$ cat src/rtl/matmult_pkg.sv
// Shared types and default sizing for the sequential NxN matrix multiplier.
package matmult_pkg;

  localparam int N_DEF  = 2;
  localparam int DW_DEF = 16;
  localparam int AW_DEF = 32;

  typedef enum logic [1:0] {
    S_IDLE    = 2'd0,
    S_COMPUTE = 2'd1,
    S_DONE    = 2'd2
  } state_t;

  // Width of the k index; a 1x1 matrix still needs a 1-bit counter.
  function automatic int kw(input int n);
    return (n > 1) ? $clog2(n) : 1;
  endfunction

endpackage

$ cat src/rtl/matmult_mac_lane.sv
// One C element: DW x DW multiply extended to AW and accumulated in place.
// MATMULT_SIGNED_EN selects two's-complement operands; otherwise unsigned.
module matmult_mac_lane #(
  parameter int DW = 16,
  parameter int AW = 32
) (
  input  logic          clk,
  input  logic          rst,
  input  logic          i_clr,
  input  logic          i_en,
  input  logic [DW-1:0] i_a,
  input  logic [DW-1:0] i_b,
  output logic [AW-1:0] o_acc
);

  logic [2*DW-1:0] w_prod;
  logic [AW-1:0]   w_ext;
  logic [AW-1:0]   r_acc;

`ifdef MATMULT_SIGNED_EN
  assign w_prod = {{DW{i_a[DW-1]}}, i_a} * {{DW{i_b[DW-1]}}, i_b};

  always_comb begin
    w_ext             = {AW{w_prod[2*DW-1]}};
    w_ext[2*DW-1:0]   = w_prod;
  end
`else
  assign w_prod = {{DW{1'b0}}, i_a} * {{DW{1'b0}}, i_b};

  always_comb begin
    w_ext             = '0;
    w_ext[2*DW-1:0]   = w_prod;
  end
`endif

  // Sums wrap modulo 2^AW by design.
  always_ff @(posedge clk) begin
    if (rst || i_clr) r_acc <= '0;
    else if (i_en)    r_acc <= r_acc + w_ext;
  end

  assign o_acc = r_acc;

endmodule

$ cat src/rtl/matmult_seq.sv
// Sequential NxN matrix multiply: one k-step per cycle across all N*N lanes.
// Optional MATMULT_SIGNED_EN makes the operands two's-complement.
module matmult_seq
  import matmult_pkg::*;
#(
  parameter int N  = N_DEF,
  parameter int DW = DW_DEF,
  parameter int AW = AW_DEF
) (
  input  logic              clk,
  input  logic              rst,
  input  logic              in_valid,
  output logic              in_ready,
  input  logic              acc_en,
  input  logic [N*N*DW-1:0] a_flat,
  input  logic [N*N*DW-1:0] b_flat,
  output logic              out_valid,
  input  logic              out_ready,
  output logic [N*N*AW-1:0] c_flat,
  output logic              busy
);

  localparam int KW = kw(N);

  if (AW < 2*DW) begin : g_bad_aw
    $error("matmult_seq: AW must be at least 2*DW");
  end
  if (N < 1 || N > 8) begin : g_bad_n
    $error("matmult_seq: N must be in 1..8");
  end

  state_t        r_state, w_state_nxt;
  logic [KW-1:0] r_k;
  logic [DW-1:0] r_a [N][N];
  logic [DW-1:0] r_b [N][N];
  logic          w_accept, w_last, w_clr;

  assign in_ready  = (r_state == S_IDLE);
  assign busy      = (r_state == S_COMPUTE);
  assign out_valid = (r_state == S_DONE);

  always_comb begin
    w_state_nxt = r_state;
    w_accept    = 1'b0;
    w_last      = (r_k == KW'(N-1));
    case (r_state)
      S_IDLE:    if (in_valid) begin
                   w_accept    = 1'b1;
                   w_state_nxt = S_COMPUTE;
                 end
      S_COMPUTE: if (w_last)    w_state_nxt = S_DONE;
      S_DONE:    if (out_ready) w_state_nxt = S_IDLE;
      default:   w_state_nxt = S_IDLE;
    endcase
  end

  always_ff @(posedge clk) begin
    if (rst) r_state <= S_IDLE;
    else     r_state <= w_state_nxt;
  end

  // Operands are captured once at accept; the input bus is free afterwards.
  always_ff @(posedge clk) begin
    if (rst) begin
      r_k <= '0;
      for (int i = 0; i < N; i++)
        for (int j = 0; j < N; j++) begin
          r_a[i][j] <= '0;
          r_b[i][j] <= '0;
        end
    end else if (w_accept) begin
      r_k <= '0;
      for (int i = 0; i < N; i++)
        for (int j = 0; j < N; j++) begin
          r_a[i][j] <= a_flat[(i*N+j)*DW +: DW];
          r_b[i][j] <= b_flat[(i*N+j)*DW +: DW];
        end
    end else if (busy) begin
      r_k <= w_last ? '0 : r_k + 1'b1;
    end
  end

  // acc_en only matters at accept: it decides whether C starts from zero.
  assign w_clr = w_accept && !acc_en;

  for (genvar i = 0; i < N; i++) begin : g_row
    for (genvar j = 0; j < N; j++) begin : g_col
      matmult_mac_lane #(.DW(DW), .AW(AW)) u_lane (
        .clk   (clk),
        .rst   (rst),
        .i_clr (w_clr),
        .i_en  (busy),
        .i_a   (r_a[i][r_k]),
        .i_b   (r_b[r_k][j]),
        .o_acc (c_flat[(i*N+j)*AW +: AW])
      );
    end
  end

endmodule

$ cat config.mk
export PLATFORM = ihp-sg13g2
export DESIGN_NAME = matmult_seq
export DESIGN_NICKNAME = d
export VERILOG_FILES = /design/src/rtl/matmult_pkg.sv /design/src/rtl/matmult_mac_lane.sv /design/src/rtl/matmult_seq.sv
export SDC_FILE = /design/constraint.sdc
export NUM_CORES = 2
export LEC_CHECK = 0
export BUFFER_PORTS_ARGS = -buffer_cell sg13g2_buf_4
export CORE_MARGIN = 20
export CORE_UTILIZATION = 55
export DETAILED_ROUTE_END_ITERATION = 16
export GPL_TIMING_DRIVEN = 0
export PLACE_DENSITY = 0.75
export SLEW_MARGIN = 20
export SYNTH_ARGS = -nofsm -noshare
export SYNTH_HDL_FRONTEND = slang
export SYNTH_HIERARCHICAL = 1
export SYNTH_SLANG_ARGS = --single-unit
$ cat constraint.sdc
create_clock -name clk -period 4.2 [get_ports clk]
set_input_delay 0 -clock clk [delete_from_list [all_inputs] [get_ports clk]]
set_output_delay 0 -clock clk [all_outputs]
set_load 0.005 [all_outputs]
Yosys cells after proc, flatten, opt, wreduce, memory -nomap -nowiden
Memory sizes are Yosys's and may differ from the RTL's. A register that Yosys moved wholly into a read port is not among the register bits. Cells that the tools add are included.

Add/sub/neg operators: 5. Multiply operators: 4. Magnitude comparators: 1. Equality and inequality tests: 5. Muxes and demuxes: 28. Bitwise logic cells: 9. Reductions and logical operators: 6.

Operators by type and width (count): $mux 16 (14); $add 32x32->32 (4); $mul 16x16->32 (4); $mux 1 (10); $or 1x1->1 (8); $mux 2 (3); $pmux 2 s3 (1); $ne 2x1->1 const B (2); $reduce_and 3->1 (1); $eq 2x1->1 const B (1); $eq 2x2->1 const B (1); $ge 2x2->1 const B (1); $logic_not 2->1 (1); $ne 2x2->1 const B (1); $not 1->2 (1); $reduce_or 2->1 (1); $add 1x1->1 const B (1); $logic_and 1x1->1 (1); $logic_not 1->1 (1); $logic_or 1x1->1 (1).

Register bits: 131. Bits in writable memories: 128. Output and inout port bits: 131. Memories: 2.

Memory list: r_a (depth 2, bits a word 32, read ports 2, clocked after memory_dff 0, write ports 2, line matmult_seq.sv:34) `logic [DW-1:0] r_a [N][N];`; r_b (depth 2, bits a word 32, read ports 1, clocked after memory_dff 1, write ports 2, line matmult_seq.sv:35) `logic [DW-1:0] r_b [N][N];`.

Logic depth before layout (Yosys ltp)
Depth after elaboration: 6. Mapped depth: 38. Depth with buffers taken out: 25.

By module
Netlist, hierarchy kept.

By module, submodules not included: matmult_mac_lane (times used 4, cells each 2536, area each 27852.1 µm²); matmult_seq (times used 1, cells each 650, area each 13065.5 µm²).

Worst setup path after synthesis
Ideal clock, no wire load.

Kind: reg2reg. Start point: register r_k. End point: register g_row[0].g_col[0].u_lane.r_acc[30]. Setup time: 0.123 ns. Arrival: 4.324 ns. Slack: -0.247 ns. Cell stages (with the launch flop): 34. Buffers on the path: 8. Path through: dfrbpq_1 > buf_2 > buf_1 > mux2_1 > buf_8 > nand2_2 > xor2_1 > xor2_1 > xnor2_1 > xor2_1 > buf_2 > mux2_1 > nor3_2 > xor2_1 > xnor2_1 > o21ai_1 > a221oi_1 > nor4_2 > o21ai_1 > and4_1 > buf_8 > a221oi_1 > buf_4 > a221oi_1 > buf_2 > buf_8 > o21ai_1 > a21o_1 > a221oi_1 > nand3b_1 > nand4_1 > mux2_1 > o21ai_1 > nor2b_2.

Longest elaborated chain between the ends: 6.

RTL lines: from (decl) (line matmult_seq.sv:33) `logic [KW-1:0] r_k;`; from (signal assigned) (line matmult_seq.sv:79) `r_k <= w_last ? '0 : r_k + 1'b1;`; $not 1->2 (implied by the code) (line matmult_seq.sv:93) `.i_a (r_a[i][r_k]),`; $mux 16 (implied by the code) (3 in a row) (line matmult_seq.sv:93); $mul 16x16->32 (line matmult_mac_lane.sv:28) `assign w_prod = {{DW{1'b0}}, i_a} * {{DW{1'b0}}, i_b};`; $add 32x32->32 (line matmult_mac_lane.sv:39) `else if (i_en) r_acc <= r_acc + w_ext;`; to (signal assigned) (line matmult_mac_lane.sv:39); to (decl) (line matmult_mac_lane.sv:18) `logic [AW-1:0] r_acc;`.

No other way between the ends. The select of a mux whose other input is x is not followed. A chain may end at the register's enable or synchronous reset.

Final worst setup path
Start point: register r_k. End point: register g_row[1].g_col[0].u_lane.r_acc[30].

Longest elaborated chain between the ends: 6.

RTL lines (line): $not 1->2 (implied by the code) (matmult_seq.sv:93); $mux 16 (implied by the code) (3 in a row) (matmult_seq.sv:93); $mul 16x16->32 (matmult_mac_lane.sv:28); $add 32x32->32 (matmult_mac_lane.sv:39); to (signal assigned) (matmult_mac_lane.sv:39); to (decl) (matmult_mac_lane.sv:18).

No other way between the ends. The select of a mux whose other input is x is not followed.

==> qor.txt <==
Failing checks -> fanout limit, setup timing
Mapped cell area -> 0.124 mm2
Die Y -> 516 um
Pleak -> 5750 nW
GPL Wtd Cong -> 0.548
Post-synth top flop -> dfrbpq_1
Worst min path class -> in -> reg
FILL cells -> 11600
Switching Share -> 0.361
Clock buffer count from CTS -> 42
Syn Inst Count -> 10800
Setup tns final -> -34.27 ns
Buffers & Inverters on Critical Path -> 15
Pins Over Slew Limit -> 0
Logic pwr share -> 0.515
Synthesis warning total -> 7
CTS H-tree lvls -> 3
Rows -> 125
Final min period -> 5.47 ns
Vias in the first global route -> 75500
CTS sink cnt -> 260
Yosys cell types -> 37
Outcome -> finished, violations left
Largest net degree at the start of global routing -> 9
DP Area -> 0.134 mm2
Max-fanout violation count -> 1
Post-synthesis register bit count -> 260
Final Hold Viols -> 0
DRC Markers -> 0
Crit end category -> flop
Die area -> 0.266 mm2
Max-slew headroom -> 0.329
Global-route wire length before repair -> 526 mm
Slowest stage delay, CP -> 0.27 ns
Detail Placement HPWL -> 285 mm
Final clock skew -> 0.0125 ns
Final instance area -> 0.150 mm2
Final WS setup -> -1.27 ns
Antenna-violating nets left -> 0
TritonCTS clock tree -> built
Die width -> 516 um
Worst slew pin tran -> 1.68 ns
P&R area growth vs syn -> 20.8%
CP Data Arrival Time -> 5.66 ns
Fmax -> 183 MHz
Vias -> 83100
DRC violation total after the first TritonRoute iteration -> 7554
Crit path launch type -> flop
PortBufs -> 263
Worst-path maximum fanout -> 8
Clock Tree Buf Depth -> 3
Area leader, netlist -> xnor2_1
Most frequent cells in the layout -> nand2_1 (1621), xnor2_1 (1444), buf_1 (1274), o21ai_1 (853), nor2_1 (767)
Starting Density -> 0.554
Post-synthesis sequential area ratio -> 0.102
Hold slack -> 0.219 ns
Multi-input gate area -> 0.0978 mm2
Power, Total -> 13.1 mW
# IOs -> 264
Worst path slowest cell -> a221oi_1
Cell Int Power -> 8.37 mW
N_taps -> 0
Top area cells in the synthesized netlist -> xnor2_1 (17%), dfrbpq_1 (10%), nand2_1 (9.9%)
Drt total wl -> 361 mm
Syn_area_per_cell -> 11.5 um2
Proportion of layout cells with a drive suffix above 1 -> 0.136
Most frequent CP cell -> buf_8
Max Cap Viol -> 0
Switching power -> 4.74 mW
Setup violators final -> 64
VDD IR max -> 7.38 mV
Clk slew on worst S/H paths -> 0.03 ns
Clock network latency to the later pin of the worst-skew pair -> 0.32 ns
GRT Total Usage -> 0.165
WL per Instance -> 28.1 um
Pwr per Cell Area -> 87.2 mW/mm2
Root Driver -> buf_16
Post-synth top area share -> 0.168
Delay-heaviest family, CP -> compound AO/OA/AOI/OAI gates
Clock Power Share -> 0.206
Initial antenna violation count -> 2
Period utilization -> 1.30
Final nets -> 12900
Unrepaired setup endpoints after global routing -> yes
Total grt overflow -> 0
WS Path Type -> reg -> reg
Core area -> 0.225 mm2
Most common cell after layout, fill and taps aside -> nand2_1
Worst path required time -> 4.39 ns
Reg power frac -> 0.279
First drt pass iteration count -> 6
Via-to-Cell Ratio -> 6.48
Reg area -> 0.0127 mm2
[Yosys cell counts, types with 205 or more instances]
cell type / n
and2_1: 320
xnor2_1: 1444
a22oi_1: 277
mux2_1: 245
nand4_1: 256
inv_1: 258
a21o_1: 312
buf_8: 205
dfrbpq_1: 260
xor2_1: 520
nand2_1: 1696
a21oi_1: 634
nor2b_1: 419
o21ai_1: 853
nor2_1: 787
buf_2: 209
nand2b_1: 225
nand3_1: 248
or2_1: 232
buf_1: 449
[registers in the layout, summed over array words and instances, names as in the netlist, named ones only]
signal,cells
g_row.g_col.u_lane/o_acc,128
r_b,64
r_a,64
r_k,1
r_state,2
[metrics by stage]
stage          setup WS [ns]   util  instances
2_1_floorplan        -0.0544      -      11000
3_3_place_gp           -1.22  0.580      11300
3_5_place_dp           -2.79  0.595      11800
4_1_cts                -1.14  0.652      12600
5_1_grt                -1.53  0.670      12800
6_report               -1.27  0.670      12800
[cell families (layout without fill, tap and decap cells)]
logic type             after synthesis  in the layout  synth area share
buffers and inverters             1303           3072             0.119
AO/OA/AOI/OAI                     2272           2272             0.187
AND/OR/NAND/NOR                   4745           4745             0.327
multiplexers                       245            245            0.0357
XOR/XNOR                          1964           1964             0.229
flip-flops                         260            260             0.102
other                                5            265          0.000292
[path summary, 6_finish.rpt]
path	startpoint	to	slack (ns)	depth (start not counted)
setup / recovery	r_k	g_row[1].g_col[0].u_lane/o_acc[30]	-1.27	40
hold / removal	rst	g_row[0].g_col[0].u_lane/o_acc[8]	0.22	4
setup reg to reg	r_k	g_row[1].g_col[0].u_lane/o_acc[30]	-1.27	40
hold reg to reg	g_row[1].g_col[0].u_lane/o_acc[31]	g_row[1].g_col[0].u_lane/o_acc[31]	0.31	2
[power by group through the flow]
stage	Clock, mW	Sequential [mW]	Combinational, mW
CTS	2.69	3.65	6.27
global route	2.81	3.67	7.20
global placement	0	3.68	5.27
finish	2.70	3.66	6.76
floorplan	0	3.64	4.13
detailed placement	0	3.68	5.62
[layout make-up]
class,instances,share of cell area
tie,260,0.0125
multi-input combinational,9226,0.651
buffer,1023,0.0947
sequential,260,0.0847
antenna,5,0.000181
clock inverter,1,0.0000724
timing repair buffer,1741,0.133
inverter,258,0.00937
clock buffer,49,0.0148
[timing repair]
| action | CTS | global route |
|---|---|---|
| hold endpoints to repair | 131 | 0 |
| setup endpoints to repair | 94 | 77 |
| pin swaps | 401 | 445 |
| hold buffers | 130 | 0 |
| gates cloned | 0 | 0 |
| gates resized for setup | 823 | 273 |
| setup buffers | 615 | 324 |
[per-layer routing]
| metal | wire length [um] | global-route usage |
|---|---|---|
| Metal2 | 165000 | 0.390 |
| Metal3 | 150000 | 0.256 |
| Metal4 | 43100 | 0.0298 |
| Metal5 | 2530 | 0.00123 |
[tightest hold or removal path: stages]
cell    delay (ns)
buf_4         0.11
or2_1         0.10
buf_1         0.19
nor3_1        0.09
Power figures use the tool's default switching activity.
